This design was run with modified .lib files in place of the original ASAP7 PDK's. Gate delays, capacitances and power were changed (see the excerpt below), so these are not the results of the original ASAP7. The PDK's .lef, .gds and wire RC files are unchanged.

## config.mk

```make
export PLATFORM = asap7
export DESIGN_NAME = seg7_scan_mux
export DESIGN_NICKNAME = d
export VERILOG_FILES = /design/src/rtl/seg7_pkg.sv /design/src/rtl/seg7_prescaler.sv /design/src/rtl/seg7_scan_mux.sv
export SDC_FILE = /design/constraint.sdc
export NUM_CORES = 1
export LEC_CHECK = 0
export BUFFER_PORTS_ARGS = -buffer_cell BUFx2_ASAP7_75t_R
export CORE_ASPECT_RATIO = 0.6
export CORE_MARGIN = 0.75
export CORE_UTILIZATION = 59
export CORNER = WC
export CTS_CLUSTER_DIAMETER = 5
export DETAILED_ROUTE_END_ITERATION = 10
export PLACE_DENSITY_LB_ADDON = 0.08
export REMOVE_ABC_BUFFERS = 1
export SLEW_MARGIN = 20
export SYNTH_ARGS = -nofsm -noshare
export SYNTH_HDL_FRONTEND = slang
export SYNTH_SLANG_ARGS = --single-unit
export WC_NLDM_LIB_FILES = /design/modified/asap7sc7p5t_AO_RVT_SS_nldm_211120.lib /design/modified/asap7sc7p5t_INVBUF_RVT_SS_nldm_220122.lib /design/modified/asap7sc7p5t_OA_RVT_SS_nldm_211120.lib /design/modified/asap7sc7p5t_SIMPLE_RVT_SS_nldm_211120.lib /design/modified/asap7sc7p5t_SEQ_RVT_SS_nldm_220123.lib
```

## constraint.sdc

```tcl
# times in ps, capacitances in fF
create_clock -name clk -period 900 [get_ports clk]
set_clock_uncertainty 15 [all_clocks]
set_input_delay 135 -clock clk [delete_from_list [all_inputs] [get_ports clk]]
set_output_delay 135 -clock clk [all_outputs]
set_load 2 [all_outputs]
```

## src/rtl/seg7_pkg.sv

```systemverilog
// Shared seven-segment helpers: active-high {g..a} glyph table for hex digits 0-F
// and the hexdec lookup. Reused by any block that drives a 7-segment display.
package seg7_pkg;

  localparam logic [6:0] SEG_PAT [16] = '{
    7'h3F, 7'h06, 7'h5B, 7'h4F, 7'h66, 7'h6D, 7'h7D, 7'h07,
    7'h7F, 7'h6F, 7'h77, 7'h7C, 7'h39, 7'h5E, 7'h79, 7'h71
  };

  function automatic logic [6:0] hexdec(input logic [3:0] nib);
    return SEG_PAT[nib];
  endfunction

endpackage

```

## src/rtl/seg7_prescaler.sv

```systemverilog
// Digit-slot prescaler: counts 0..DIV-1 while ena is high and pulses tick on the
// last count. The count holds while ena is low.
module seg7_prescaler #(
  parameter int DIV = 100000
) (
  input  logic clk,
  input  logic rst,
  input  logic ena,
  output logic tick
);

  localparam int CNT_W = $clog2(DIV);
  localparam logic [CNT_W-1:0] LAST = CNT_W'(DIV - 1);

  logic [CNT_W-1:0] count;

  assign tick = ena && (count == LAST);

  // NOTE: sequential state uses non-blocking assignments so every register sees pre-edge values.
  always_ff @(posedge clk) begin
    if (!rst)      count <= '0;
    else if (tick) count <= '0;
    else if (ena)  count <= count + 1'b1;
  end

endmodule

```

## src/rtl/seg7_scan_mux.sv

```systemverilog
// Multi-channel seven-segment scan driver with frame-coherent source snapshot.
// Optional leading-zero blanking is enabled by defining SEG7_LEADING_ZERO_BLANK_EN.
module seg7_scan_mux
  import seg7_pkg::*;
#(
  parameter  int NUM_CH = 4,
  parameter  int DIGITS = 8,
  parameter  int DIV    = 100000,
  localparam int CH_W   = $clog2(NUM_CH)
) (
  input  logic                         clk,
  input  logic                         rst,
  input  logic                         ena,
  input  logic [CH_W-1:0]              ch_sel,
  input  logic [NUM_CH*DIGITS*4-1:0]   ch_data,
  output logic [7:0]                   o_seg,
  output logic [DIGITS-1:0]            o_sel
);

  localparam int CH_BITS = DIGITS * 4;
  localparam int IDX_W   = (DIGITS > 1) ? $clog2(DIGITS) : 1;
  localparam logic [IDX_W-1:0] LAST_IDX = IDX_W'(DIGITS - 1);

  logic               tick;
  logic [IDX_W-1:0]   digit_idx;
  logic [CH_BITS-1:0] snapshot;
  logic [CH_BITS-1:0] src;
  logic               first_load;
  logic               load;
  logic               blank;
  logic [3:0]         nibble;
  logic [7:0]         seg_next;

  seg7_prescaler #(.DIV(DIV)) u_prescaler (
    .clk  (clk),
    .rst  (rst),
    .ena  (ena),
    .tick (tick)
  );

  // Out-of-range selects fall back to channel 0.
  // NOTE: give every always_comb output a default first so no latch is inferred.
  always_comb begin
    src = ch_data[CH_BITS-1:0];
    for (int c = 1; c < NUM_CH; c++) begin
      if (ch_sel == CH_W'(c)) src = ch_data[c*CH_BITS +: CH_BITS];
    end
  end

  assign load = ena && (first_load || (tick && (digit_idx == LAST_IDX)));

  always_ff @(posedge clk) begin
    if (!rst)      digit_idx <= '0;
    else if (tick) digit_idx <= (digit_idx == LAST_IDX) ? '0 : digit_idx + 1'b1;
  end

  // first_load makes the display valid on the first enabled clock after reset.
  always_ff @(posedge clk) begin
    if (!rst) begin
      snapshot   <= '0;
      first_load <= 1'b1;
    end else begin
      if (load) snapshot <= src;
      if (ena)  first_load <= 1'b0;
    end
  end

`ifdef SEG7_LEADING_ZERO_BLANK_EN
  logic [IDX_W-1:0] lz;
  logic [IDX_W-1:0] lz_next;

  always_comb begin
    lz_next = '0;
    for (int d = 1; d < DIGITS; d++) begin
      if (src[d*4 +: 4] != 4'h0) lz_next = IDX_W'(d);
    end
  end

  always_ff @(posedge clk) begin
    if (!rst)      lz <= '0;
    else if (load) lz <= lz_next;
  end

  assign blank = (digit_idx > lz);
`else
  assign blank = 1'b0;
`endif

  assign nibble   = snapshot[{digit_idx, 2'b00} +: 4];
  assign seg_next = blank ? 8'hFF : ~{1'b0, hexdec(nibble)};

  always_ff @(posedge clk) begin
    if (!rst || !ena) begin
      o_seg <= 8'hFF;
      o_sel <= '1;
    end else begin
      o_seg <= seg_next;
      o_sel <= ~(DIGITS'(1) << digit_idx);
    end
  end

endmodule
```

## asap7_excerpts/config.mk

```make
# Excerpt of asap7/config.mk
# A value set with ?= is a default, which the design's own settings replace.
export DONT_USE_CELLS          = *x1p*_ASAP7* *xp*_ASAP7*
export DONT_USE_CELLS          += SDF* ICG*
export IO_PLACER_H             ?= M4
export IO_PLACER_V             ?= M5
export PLACE_DENSITY ?= 0.60
export MIN_ROUTING_LAYER       ?= M2
export MIN_CLK_ROUTING_LAYER   ?= M4
export MAX_ROUTING_LAYER       ?= M7
```

## asap7_excerpts/tech.lef

```lef
# Excerpt of asap7/lef/asap7_tech_1x_201209.lef
LAYER M1
  TYPE ROUTING ;
  DIRECTION VERTICAL ;
  PITCH 0.036 ;
  WIDTH 0.018 ;
END M1
LAYER M2
  TYPE ROUTING ;
  DIRECTION HORIZONTAL ;
  WIDTH 0.018 ;
  PITCH 0.045 0.036 ;
END M2
LAYER M3
  TYPE ROUTING ;
  DIRECTION VERTICAL ;
  PITCH 0.036 ;
  WIDTH 0.018 ;
END M3
LAYER M4
  TYPE ROUTING ;
  DIRECTION HORIZONTAL ;
  PITCH 0.048 ;
  WIDTH 0.024 ;
END M4
LAYER M5
  TYPE ROUTING ;
  DIRECTION VERTICAL ;
  PITCH 0.048 ;
  WIDTH 0.024 ;
END M5
LAYER M6
  TYPE ROUTING ;
  DIRECTION HORIZONTAL ;
  PITCH 0.064 ;
  WIDTH 0.032 ;
END M6
LAYER M7
  TYPE ROUTING ;
  DIRECTION VERTICAL ;
  PITCH 0.064 ;
  WIDTH 0.032 ;
  TYPE ROUTING ;
  DIRECTION VERTICAL ;
END M7
# Excerpt of asap7/lef/asap7sc7p5t_28_R_1x_220121a.lef
SITE asap7sc7p5t
  CLASS CORE ;
  SIZE 0.054 BY 0.270 ;
END asap7sc7p5t
```

## asap7_excerpts/setRC.tcl

```tcl
# Excerpt of asap7/setRC.tcl
# kohm/um and fF/um, for estimates until the routed wires are extracted.
set_layer_rc -layer M2 -resistance 4.62311E-02 -capacitance 1.84542E-01
set_layer_rc -layer M3 -resistance 3.63251E-02 -capacitance 1.53955E-01
set_layer_rc -layer M4 -resistance 2.03083E-02 -capacitance 1.89434E-01
set_layer_rc -layer M5 -resistance 1.93005E-02 -capacitance 1.71593E-01
set_layer_rc -layer M6 -resistance 1.18619E-02 -capacitance 1.76146E-01
set_layer_rc -layer M7 -resistance 1.25311E-02 -capacitance 1.47030E-01
set_wire_rc -signal -resistance 3.23151E-02 -capacitance 1.73323E-01
set_wire_rc -clock -resistance 5.13971E-02 -capacitance 1.44549E-01
```

## asap7_excerpts/modified/cells.lib

```liberty
/* Modified .lib (not the original ASAP7 values) */
/* An excerpt, not the whole library; the values are the modified ones that the flow read. It holds,
   for a selection of cell families, the type with the most total area after synthesis. It also
   covers part of the worst setup path after layout. Delay tables are given for some arcs of that
   path, cut to the rows and columns near its slews and loads. Where several tables fit an arc's
   edges, the slowest sets its delay; tables that set no delay on this path are left out. Further
   tables are examples, with their first few index points only. All files have the units and
   conditions of the first. Other cells, attributes and tables are omitted. */
/* /design/modified/asap7sc7p5t_AO_RVT_SS_nldm_211120.lib (modified) */
library (asap7sc7p5t_AO_RVT_SS_nldm_211120) {
  delay_model : table_lookup;
  capacitive_load_unit (1,ff);
  leakage_power_unit : "1pW";
  time_unit : "1ps";
  voltage_unit : "1V";
  input_threshold_pct_fall : 50;
  input_threshold_pct_rise : 50;
  nom_voltage : 0.63;
  output_threshold_pct_fall : 50;
  output_threshold_pct_rise : 50;
  slew_lower_threshold_pct_fall : 10;
  slew_lower_threshold_pct_rise : 10;
  slew_upper_threshold_pct_fall : 90;
  slew_upper_threshold_pct_rise : 90;
  lu_table_template (delay_template_7x7_x1) {
    variable_1 : input_net_transition;
    variable_2 : total_output_net_capacitance;
  }
  cell (AO21x1_ASAP7_75t_R) {
    area : 0.08748;
    leakage_power () {
      value : 2281.67;
    }
    pin (Y) {
      direction : output;
      function : "(A1 * A2) + (B)";
      timing () {
        related_pin : "A1";
        timing_sense : positive_unate;
        timing_type : combinational;
        cell_rise (delay_template_7x7_x1) {
          index_1 ("5, 10, 20");
          index_2 ("0.72, 1.44");
          values ( \
            "20.8508, 25.2878", \
            "21.9178, 26.3574", \
            "23.9816, 28.3921" \
          );
        }
      }
    }
    pin (A1) {
      direction : input;
      capacitance : 0.576247;
    }
    pin (A2) {
      direction : input;
      capacitance : 0.591642;
    }
    pin (B) {
      direction : input;
      capacitance : 0.592638;
    }
  }
}
/* /design/modified/asap7sc7p5t_INVBUF_RVT_SS_nldm_220122.lib (modified) */
library (asap7sc7p5t_INVBUF_RVT_SS_nldm_211120) {
  lu_table_template (delay_template_7x7_x1) {
    variable_1 : input_net_transition;
    variable_2 : total_output_net_capacitance;
  }
  cell (BUFx2_ASAP7_75t_R) {
    area : 0.0729;
    pin (Y) {
      direction : output;
      function : "A";
      timing () {
        related_pin : "A";
        timing_sense : positive_unate;
        timing_type : combinational;
        cell_rise (delay_template_7x7_x1) {
          index_1 ("5, 10, 20");
          index_2 ("2.88, 5.76, 11.52");
          values ( \
            "18.714, 24.8002, 36.5699", \
            "19.9241, 25.9477, 37.7688", \
            "22.1574, 28.2491, 40.0239" \
          );
        }
      }
    }
    pin (A) {
      direction : input;
      capacitance : 0.460915;
    }
  }
  cell (BUFx3_ASAP7_75t_R) {
    area : 0.08748;
    leakage_power () {
      value : 4016.97;
    }
    pin (Y) {
      direction : output;
      function : "A";
    }
    pin (A) {
      direction : input;
      capacitance : 0.534813;
    }
  }
  cell (INVx1_ASAP7_75t_R) {
    area : 0.04374;
    leakage_power () {
      value : 799.089;
    }
    pin (Y) {
      direction : output;
      function : "!A";
    }
    pin (A) {
      direction : input;
      capacitance : 0.630855;
    }
  }
  cell (INVx2_ASAP7_75t_R) {
    area : 0.05832;
    pin (Y) {
      direction : output;
      function : "!A";
      timing () {
        related_pin : "A";
        timing_sense : negative_unate;
        timing_type : combinational;
        cell_fall (delay_template_7x7_x1) {
          index_1 ("10, 20, 40");
          index_2 ("2.88, 5.76");
          values ( \
            "9.49051, 14.6294", \
            "12.261, 17.3822", \
            "16.6678, 23.0024" \
          );
        }
      }
    }
    pin (A) {
      direction : input;
      capacitance : 1.2092;
    }
  }
}
/* /design/modified/asap7sc7p5t_OA_RVT_SS_nldm_211120.lib (modified) */
library (asap7sc7p5t_OA_RVT_SS_nldm_211120) {
  lu_table_template (delay_template_7x7_x1) {
    variable_1 : input_net_transition;
    variable_2 : total_output_net_capacitance;
  }
  power_lut_template (power_template_7x7_x1) {
    variable_1 : input_transition_time;
    variable_2 : total_output_net_capacitance;
  }
  cell (OA211x2_ASAP7_75t_R) {
    area : 0.11664;
    leakage_power () {
      value : 2132.48;
    }
    pin (Y) {
      direction : output;
      function : "(A1 * B * C) + (A2 * B * C)";
      internal_power () {
        related_pin : "C";
        when : "(!A1 * A2 * B)";
        rise_power (power_template_7x7_x1) {
          index_1 ("5, 10, 20");
          index_2 ("1.44, 2.88, 5.76");
          values ( \
            "0.121131, 0.124306, 0.128819", \
            "0.120562, 0.123745, 0.128301", \
            "0.119559, 0.122995, 0.127487" \
          );
        }
      }
    }
    pin (A1) {
      direction : input;
      capacitance : 0.447993;
    }
    pin (A2) {
      direction : input;
      capacitance : 0.476589;
    }
    pin (B) {
      direction : input;
      capacitance : 0.361293;
    }
    pin (C) {
      direction : input;
      capacitance : 0.371404;
    }
  }
  cell (OA22x2_ASAP7_75t_R) {
    area : 0.1458;
    pin (Y) {
      direction : output;
      function : "(A1 * B1) + (A1 * B2) + (A2 * B1) + (A2 * B2)";
      timing () {
        related_pin : "B2";
        timing_sense : positive_unate;
        timing_type : combinational;
        when : "(A1 * !A2 * !B1)";
        cell_fall (delay_template_7x7_x1) {
          index_1 ("20, 40");
          index_2 ("1.44, 2.88, 5.76");
          values ( \
            "42.424, 47.8836, 56.696", \
            "48.8129, 54.1196, 62.9382" \
          );
        }
      }
    }
    pin (A1) {
      direction : input;
      capacitance : 0.500454;
    }
    pin (A2) {
      direction : input;
      capacitance : 0.538222;
    }
    pin (B1) {
      direction : input;
      capacitance : 0.456143;
    }
    pin (B2) {
      direction : input;
      capacitance : 0.508207;
    }
  }
}
/* /design/modified/asap7sc7p5t_SIMPLE_RVT_SS_nldm_211120.lib (modified) */
library (asap7sc7p5t_SIMPLE_RVT_SS_nldm_211120) {
  lu_table_template (delay_template_7x7_x1) {
    variable_1 : input_net_transition;
    variable_2 : total_output_net_capacitance;
  }
  power_lut_template (power_template_7x7_x1) {
    variable_1 : input_transition_time;
    variable_2 : total_output_net_capacitance;
  }
  cell (AND2x2_ASAP7_75t_R) {
    area : 0.08748;
    leakage_power () {
      value : 2529.48;
    }
    pin (Y) {
      direction : output;
      function : "(A * B)";
      timing () {
        related_pin : "A";
        timing_sense : positive_unate;
        timing_type : combinational;
        cell_rise (delay_template_7x7_x1) {
          index_1 ("5, 10, 20");
          index_2 ("1.44, 2.88, 5.76");
          values ( \
            "15.2991, 18.3667, 23.7697", \
            "16.07, 19.1361, 24.5429", \
            "17.4863, 20.5429, 25.948" \
          );
        }
      }
    }
    pin (A) {
      direction : input;
      capacitance : 0.469871;
    }
    pin (B) {
      direction : input;
      capacitance : 0.514907;
    }
  }
  cell (MAJx2_ASAP7_75t_R) {
    area : 0.13122;
    leakage_power () {
      value : 2502.3;
    }
    pin (Y) {
      direction : output;
      function : "(A * B) + (A * C) + (B * C)";
      timing () {
        related_pin : "A";
        timing_sense : positive_unate;
        timing_type : combinational;
        cell_rise (delay_template_7x7_x1) {
          index_1 ("5, 10, 20");
          index_2 ("1.44, 2.88");
          values ( \
            "24.7338, 29.3276", \
            "25.9236, 30.5046", \
            "28.4173, 32.9883" \
          );
        }
      }
    }
    pin (A) {
      direction : input;
      capacitance : 0.516968;
    }
    pin (B) {
      direction : input;
      capacitance : 0.972994;
    }
    pin (C) {
      direction : input;
      capacitance : 0.820838;
    }
  }
  cell (NAND2x1_ASAP7_75t_R) {
    area : 0.08748;
    leakage_power () {
      value : 1142.29;
    }
    pin (Y) {
      direction : output;
      function : "(!A) + (!B)";
      timing () {
        related_pin : "A";
        timing_sense : negative_unate;
        timing_type : combinational;
        cell_rise (delay_template_7x7_x1) {
          index_1 ("5, 10, 20");
          index_2 ("0.72, 1.44");
          values ( \
            "7.5481, 9.9415", \
            "8.3772, 10.7912", \
            "10.1611, 12.5604" \
          );
        }
      }
      internal_power () {
        related_pin : "B";
        rise_power (power_template_7x7_x1) {
          index_1 ("5, 10, 20");
          index_2 ("0.72, 1.44, 2.88");
          values ( \
            "0.114577, 0.118161, 0.120768", \
            "0.109871, 0.114359, 0.117467", \
            "0.106217, 0.108638, 0.113169" \
          );
        }
      }
    }
    pin (A) {
      direction : input;
      capacitance : 1.19312;
    }
    pin (B) {
      direction : input;
      capacitance : 1.19253;
    }
  }
  cell (NOR3x1_ASAP7_75t_R) {
    area : 0.16038;
    leakage_power () {
      value : 1488.07;
    }
    pin (Y) {
      direction : output;
      function : "(!A * !B * !C)";
      timing () {
        related_pin : "A";
        timing_sense : negative_unate;
        timing_type : combinational;
        cell_rise (delay_template_7x7_x1) {
          index_1 ("5, 10");
          index_2 ("0.72, 1.44, 2.88");
          values ( \
            "9.17156, 12.3497, 18.5296", \
            "9.87492, 13.0875, 19.3008" \
          );
        }
      }
    }
    pin (A) {
      direction : input;
      capacitance : 1.26138;
    }
    pin (B) {
      direction : input;
      capacitance : 1.22273;
    }
    pin (C) {
      direction : input;
      capacitance : 1.1767;
    }
  }
  cell (OR4x1_ASAP7_75t_R) {
    area : 0.10206;
    leakage_power () {
      value : 1332.51;
    }
    pin (Y) {
      direction : output;
      function : "(A) + (B) + (C) + (D)";
    }
    pin (A) {
      direction : input;
      capacitance : 0.48197;
    }
    pin (B) {
      direction : input;
      capacitance : 0.443596;
    }
    pin (C) {
      direction : input;
      capacitance : 0.440092;
    }
    pin (D) {
      direction : input;
      capacitance : 0.456703;
    }
  }
  cell (OR5x1_ASAP7_75t_R) {
    area : 0.11664;
    pin (Y) {
      direction : output;
      function : "(A) + (B) + (C) + (D) + (E)";
      timing () {
        related_pin : "A";
        timing_sense : positive_unate;
        timing_type : combinational;
        cell_fall (delay_template_7x7_x1) {
          index_1 ("10, 20, 40, 80");
          index_2 ("0.72, 1.44");
          values ( \
            "29.6243, 33.1626", \
            "30.4049, 33.9462", \
            "32.5007, 36.0333", \
            "37.3724, 40.9159" \
          );
        }
      }
      timing () {
        related_pin : "E";
        timing_sense : positive_unate;
        timing_type : combinational;
        cell_fall (delay_template_7x7_x1) {
          index_1 ("5, 10, 20");
          index_2 ("2.88, 5.76");
          values ( \
            "44.4622, 53.4765", \
            "45.0474, 54.0705", \
            "45.9855, 55.021" \
          );
        }
      }
    }
    pin (A) {
      direction : input;
      capacitance : 0.42026;
    }
    pin (B) {
      direction : input;
      capacitance : 0.378223;
    }
    pin (C) {
      direction : input;
      capacitance : 0.376879;
    }
    pin (D) {
      direction : input;
      capacitance : 0.377992;
    }
    pin (E) {
      direction : input;
      capacitance : 0.410353;
    }
  }
  cell (TIEHIx1_ASAP7_75t_R) {
    area : 0.04374;
    leakage_power () {
      value : 1.08338;
    }
    pin (H) {
      direction : output;
      function : "1";
    }
  }
  cell (XNOR2x2_ASAP7_75t_R) {
    area : 0.16038;
    leakage_power () {
      value : 3607.96;
    }
    pin (Y) {
      direction : output;
      function : "(A * B) + (!A * !B)";
      timing () {
        related_pin : "A";
        timing_sense : positive_unate;
        timing_type : combinational;
        when : "B";
        cell_rise (delay_template_7x7_x1) {
          index_1 ("5, 10, 20");
          index_2 ("1.44, 2.88");
          values ( \
            "20.6246, 24.4308", \
            "21.4805, 25.2881", \
            "23.1675, 26.9681" \
          );
        }
      }
    }
    pin (A) {
      direction : input;
      capacitance : 0.80295;
    }
    pin (B) {
      direction : input;
      capacitance : 0.764324;
    }
  }
}
/* /design/modified/asap7sc7p5t_SEQ_RVT_SS_nldm_220123.lib (modified) */
library (asap7sc7p5t_SEQ_RVT_SS_nldm_220123) {
  lu_table_template (delay_template_7x7) {
    variable_1 : input_net_transition;
    variable_2 : total_output_net_capacitance;
  }
  power_lut_template (passive_power_template_7x1) {
    variable_1 : input_transition_time;
  }
  cell (DFFHQNx1_ASAP7_75t_R) {
    area : 0.2916;
    leakage_power () {
      value : 4816.81;
    }
    pin (QN) {
      direction : output;
      function : "IQN";
      timing () {
        related_pin : "CLK";
        timing_sense : non_unate;
        timing_type : rising_edge;
        cell_rise (delay_template_7x7) {
          index_1 ("5, 10, 20");
          index_2 ("0.72, 1.44");
          values ( \
            "45.4697, 50.5129", \
            "46.6623, 51.7021", \
            "49.0913, 54.1278" \
          );
        }
      }
    }
    pin (CLK) {
      direction : input;
      capacitance : 0.410907;
      internal_power () {
        when : "(!D * !QN)";
        fall_power (passive_power_template_7x1) {
          index_1 ("5, 10, 20");
          values ( \
            "0.392633, 0.390803, 0.387239" \
          );
        }
      }
    }
    pin (D) {
      direction : input;
      capacitance : 0.482748;
    }
    ff (IQN,IQNN) {
      clocked_on : "CLK";
      next_state : "!D";
    }
  }
}
```

The following results are with the modified .lib, not the original.
# == After elaboration in Yosys (flattened, before gate mapping) ==
# Memories as Yosys holds them, arrays and structs flattened.
# Cells that the tools add are included.
# word_totals
word_cells,35
in_bits,133
n_memories,1
rom_bits,112
reg_bits,69
output_inout_bits,16
# mem_list
memory,words,word_bits,read_ports,rd_ports_with_merged_regs,wr,line_no,text
(name not given),16,7,1,0,0,seg7_pkg.sv:11,return SEG_PAT[nib];
# classes
reduce_logical,8
bitwise,4
n_addsub,2
order_cmp,1
n_eq_ne,5
n_shift,2
n_mux,6
# op_table
op,n
2-to-1 mux 32 bit,3
indexed part select 32 x 6 -> 4 bit,1
adder 17 x 1 -> 17 bit (second input constant),1
equality test 17 bit (second input constant),1
2-to-1 mux 7 bit,2
inverter 7 -> 8 bit,1
inverter 8 bit,1
left shift 1 x 3 -> 8 bit (first input constant),1
>= comparator 5 bit (second input constant),1
inverter 4 -> 5 bit,1
equality test 2 bit (second input constant),2
adder 3 x 1 -> 3 bit (second input constant),1
equality test 3 bit (second input constant),1
logical AND 1 bit,3
2-to-1 mux 3 bit,1
equality test 2 x 1 -> 1 bit (second input constant),1
logical NOT 1 bit,2
logical OR 1 bit,2
OR reduction 2 bit,1
inverter 1 bit,1

# == Logic depth before layout (Yosys ltp) ==
# logic_depth
ltp_word,6
depth_mapped,11

# == By module ==
# From an unflattened synthesis, not the netlist that was laid out.
# hier_totals
hier_cells,623
area_unflattened_um2,68.920
# modules_own_cells
mod,instances,cells_each,seq_area_each_um2,area_per_inst_um2
seg7_scan_mux,1,536,14.872,56.556
seg7_prescaler,1,87,4.957,12.364

# == Worst setup path before layout ==
# Ideal clock, no wire load.
# synth_path
path_type,input to register
startpoint,input port ena
endpoint,register snapshot[16]
arrival_time_ps,393.2
cell_stages,11
slack_ps,474.4
setup_time_ps,17.4
required_time_ps,867.6
path_cell_list,BUFx2 > INVx2 > OR5x1 > OR5x1 > BUFx6f > OA22x2 > BUFx12f > BUFx12f > NAND2x1 > OA211x2 > BUFx3
# synth_via
elab_chain_cells,4
# synth_rtl
element,line_no,text
from (decl),seg7_scan_mux.sv:13,"input logic ena,"
logical AND 1 bit,seg7_prescaler.sv:17,assign tick = ena && (count == LAST);
logical AND 1 bit,seg7_scan_mux.sv:50,assign load = ena && (first_load || (tick && (digit_idx == LAST_IDX)));
logical OR 1 bit,seg7_scan_mux.sv:50,
logical AND 1 bit *,seg7_scan_mux.sv:50,
to (signal assigned),seg7_scan_mux.sv:63,if (load) snapshot <= src;
to (decl),seg7_scan_mux.sv:26,logic [CH_BITS-1:0] snapshot;
# Mark *: on every way between the ends. The rest lies on a longest branch, timed or not.
# A chain may end at the register's enable or synchronous reset.

# == Final worst setup path ==
# layout_path
startpoint,input port ena
endpoint,register snapshot[8]
# The elaborated chain is that of the path after synthesis.

# == Cells and area after synthesis, for the excerpt's cell types ==
# synth_cell_usage
cell,n,total_area_um2
DFFHQNx1,68,19.829
OA211x2,77,8.981
NAND2x1,91,7.961
AND2x2,53,4.636
INVx1,94,4.112
AO21x1,44,3.849
BUFx3,33,2.887
BUFx2,37,2.697
OR4x1,14,1.429
XNOR2x2,5,0.802
NOR3x1,3,0.481
OR5x1,3,0.350
OA22x2,1,0.146
MAJx2,1,0.131
INVx2,1,0.058
TIEHIx1,1,0.044
other types (19),106,12.612
total,632,71.005

# == Slew, load and delay along the final worst setup path ==
# With extracted wires. A load is pins plus wire; the timer also models wire resistance, so a delay can differ from the table's value at that load.
# layout_path_start
path_type,input to register
input_arrival_ps,135.0
# layout_path_arcs
cell,pins,edge_in_out,wire_delay_in_ps,in_slew_ps,fanout,load_cap_fF,arc_delay_ps
BUFx2,A -> Y,rise -> rise,0.0,0.1,5,5.16,22.1
INVx2,A -> Y,rise -> fall,0.4,27.7,6,4.31,16.5
OR5x1,A -> Y,fall -> fall,0.4,20.6,1,0.63,30.0
OR5x1,E -> Y,fall -> fall,0.1,12.3,6,4.48,49.9
OA22x2,B2 -> Y,fall -> fall,0.7,34.4,1,0.62,44.0
BUFx3,A -> Y,fall -> fall,0.0,14.1,64,58.99,60.5
OA211x2,A1 -> Y,fall -> fall,32.4,175.1,1,0.63,75.6
# layout_capture
arrival_time_ps,467.7
required_time_ps,932.3
slack_ps,464.6

The following results are with the modified .lib, not the original.
==> flow_summary.ini <==
[clock_network]
cts_resized = 0
cts_tree = done
postCtsHoldBufs = 0
postCtsSetupBuffers = 0
htree_levels = 3
clk_path_buf_depth = 2
cts_buffers = 9
insertion_delay_ps = 55
path_clk_slew_ps = 21
cts_sinks = 68
clockRootBuffer = BUFx4

[floorplanning]
num_rows = 31
start_util_pct = 59.96
coreArea_um2 = 118.4
die_y_um = 9.997
die_w_um = 15.66
fp.dieArea_um2 = 156.6
ioPinCount = 149

[sta]
setup_viol = 0
hold_slack_ps = 38.36
fin_tns_setup_ps = 0
period_share_pct = 48.38
slew_headroom_pct = 30.79
drv_slew = 0
finalHoldViolCount = 0
rsz0062_at_grt = no
period_minus_slack_ps = 435.4
worstMarginPinSlew_ps = 221.5
max_freq_ghz = 2.296

[cells_and_area]
syn_to_final_growth_pct = 8.952
insertedDiodeCount = 0
drive_gt1_share_pct = 48.89
nNetsFinal = 846
final.fill_count = 692

[power]
peakVddDrop_uv = 783.9
leakagePower_nw = 1121
clockPowerShare_pct = 27.1
sw_frac_of_total_pct = 29.95
netSwitchingPower_w = 0.00004550
seqPwrFrac_pct = 45.2
p_int_w = 0.0001053
p_per_area_nw_per_um2 = 1964
pwr-share-comb_pct = 27.7

[critical_path]
cp_common_cell = OR5x1
required_ps = 932
crit_arrival_ps = 468
cp_slowest_cell = OA211x2
cp_max_fo = 64
critPathTopFamily = compound AO/OA/AOI/OAI gates
crit_chain = BUFx2, INVx2, OR5x1, OR5x1, OA22x2, BUFx3, OA211x2
crit_path_end_kind = register
crit_buf_inv = 3
cp-start-kind = primary input
worstSetupPathType = primary input to register
cpPeakStageDelay_ps = 76

[grt]
grt_pass1_wl_um = 2069
grt-ovfl-total = 0
grt_pass1_vias = 5080
grt_usage_pct = 9.987
grt_max_degree = 65

[detailed_routing]
drt-total-wl_um = 1285
m3_length_um = 544
via_per_inst = 6.729
vias = 5249
dr.pass1.iters = 4
drt-m2-wl_um = 540
drt-initial-drc-count = 142
wl_m4_um = 151
ant_nets = 0
wl_per_cell_um = 1.647
drc_errors = 0

[synthesis]
yosysWarnings = 1
synthSimpleGateAreaFrac_pct = 26.12
synth.top_cell.area_share_pct = 27.93
ys_seq_area_share_pct = 27.93
synth_compound_area_share_pct = 26.76
yosysTopAreaCell = DFFHQNx1
ys_ff_latch = 68
synth_comb_area_leader = compound AO/OA/AOI/OAI gates
ys_types = 35
synthXorXnorAreaFrac_pct = 1.807
netlist_area_um2 = 71.01
synth_flop_cell = DFFHQNx1
synth_cells = 632
syn_avg_cell_area_um2 = 0.1123
synth_fa_ha_area_share_pct = 0.1848
synth_area_leaders = DFFHQNx1, OA211x2, NAND2x1, AND2x2, INVx1
synthArstFlopShare_pct = 0

[min_path]
hold_path.class = register to register

[run]
cap_viol_max_count = 0

[placement]
gp_routability_congestion = 0.5715
io_buffers = 147
dp_hpwl_um = 969.7

[outcome]
outcome = completed
==> Yosys cell counts, drive strengths merged, types with 2 or more instances <==
cell / count
OR4: 14
OR5: 3
OAI21: 4
XNOR2: 5
NOR3: 3
NOR2: 3
AO211: 2
AND4: 3
BUF: 81
INV: 95
DFFHQN: 68
OA21: 35
AND2: 53
XOR2: 3
AOI21: 2
AND3: 16
AO21: 44
OR3: 14
OR2: 4
NAND2: 91
AO221: 2
AOI22: 3
OA211: 77
==> power by group through the flow <==
| stage | Combinational (W) | Clock, W | Sequential, W |
|---|---|---|---|
| 2_1_floorplan | 0.0000281 | 0 | 0.0000702 |
| 3_3_place_gp | 0.0000416 | 0 | 0.0000705 |
| 3_5_place_dp | 0.0000421 | 0 | 0.0000705 |
| 4_1_cts | 0.0000423 | 0.0000414 | 0.0000687 |
| 5_1_grt | 0.0000445 | 0.0000431 | 0.0000689 |
| 6_report | 0.0000421 | 0.0000411 | 0.0000687 |
==> per-layer routing <==
layer,vias up,GRT usage [%],share of wire [%]
M6,0,0,0
M2,2627,22.70,42
M7,-,0,0
M3,315,18.45,42
M1,2228,-,-
M5,0,2.621,3.7
M4,79,5.013,12
==> placed cells by master, fill, tap and decap left out, types with 3 or more instances in the layout <==
| cell type | netlist | routed |
|---|---|---|
| NOR2x1 | 3 | 3 |
| AOI22x1 | 3 | 3 |
| INVx1 | 94 | 94 |
| BUFx4 | 0 | 9 |
| OR4x1 | 14 | 14 |
| OAI21x1 | 4 | 4 |
| XOR2x2 | 3 | 3 |
| OR5x1 | 3 | 3 |
| AO21x1 | 44 | 44 |
| NAND2x1 | 91 | 91 |
| DFFHQNx1 | 68 | 68 |
| AND3x1 | 16 | 16 |
| OA211x2 | 77 | 77 |
| OA21x2 | 35 | 35 |
| AND2x2 | 53 | 53 |
| BUFx2 | 37 | 146 |
| AND4x1 | 3 | 3 |
| BUFx3 | 33 | 5 |
| XNOR2x2 | 5 | 5 |
| OR2x2 | 3 | 3 |
| OR3x1 | 14 | 14 |
| NOR3x1 | 3 | 3 |
| INVx2 | 1 | 3 |
==> path summary, 6_finish.rpt <==
path,startpoint,to,cells past startpoint,slack (ps)
setup / recovery,ena,snapshot[8],7,465
hold / removal,first_load,first_load,1,38
setup reg to reg,u_prescaler.count[2],snapshot[8],6,483
hold reg to reg,first_load,first_load,1,38
==> through the flow <==
stage | cell area [µm²] | utilization [%] | setup WS [ps] | std cells | power, W
3_5_place_dp | 75.89 | 64.09 | 427.6 | 764 | 0.0001126
3_3_place_gp | 75.89 | 64.09 | 433.3 | 764 | 0.0001121
6_report | 77.36 | 65.33 | 464.6 | 780 | 0.0001519
4_1_cts | 77.36 | 65.33 | 482.4 | 780 | 0.0001525
5_1_grt | 77.36 | 65.33 | 465.4 | 780 | 0.0001565
2_1_floorplan | 63.00 | - | 392.6 | 551 | 0.00009828
==> area by class of cell <==
type	count	area (µm²)	share of cell area, %
clock buffers	10	1.035	1.338
clock inverters	6	0.4374	0.5654
inverters	95	4.170	5.390
multi-input cells	387	38.96	50.36
flip-flops and latches	68	19.83	25.63
well taps	62	1.808	2.337
tie cells	1	0.04374	0.05654
repair buffers	151	11.08	14.32
==> registers in the layout (all words and copies together) (netlist names) <==
| register | flops |
|---|---|
| o_seg | 7 |
| u_prescaler.count | 17 |
| snapshot | 32 |
| first_load | 1 |
| digit_idx | 3 |
| o_sel | 8 |
==> cell families (layout without fill, tap and decap cells) <==
logic type               count (synthesis)  count (layout)
flip-flops                              68              68
AND/OR/NAND/NOR                        205             205
XOR/XNOR                                 8               8
adder cells (fa/ha/maj)                  1               1
other                                    1               1
buffers and inverters                  176             262
AO/OA/AOI/OAI                          173             173
(Power assumes the default switching activity.)
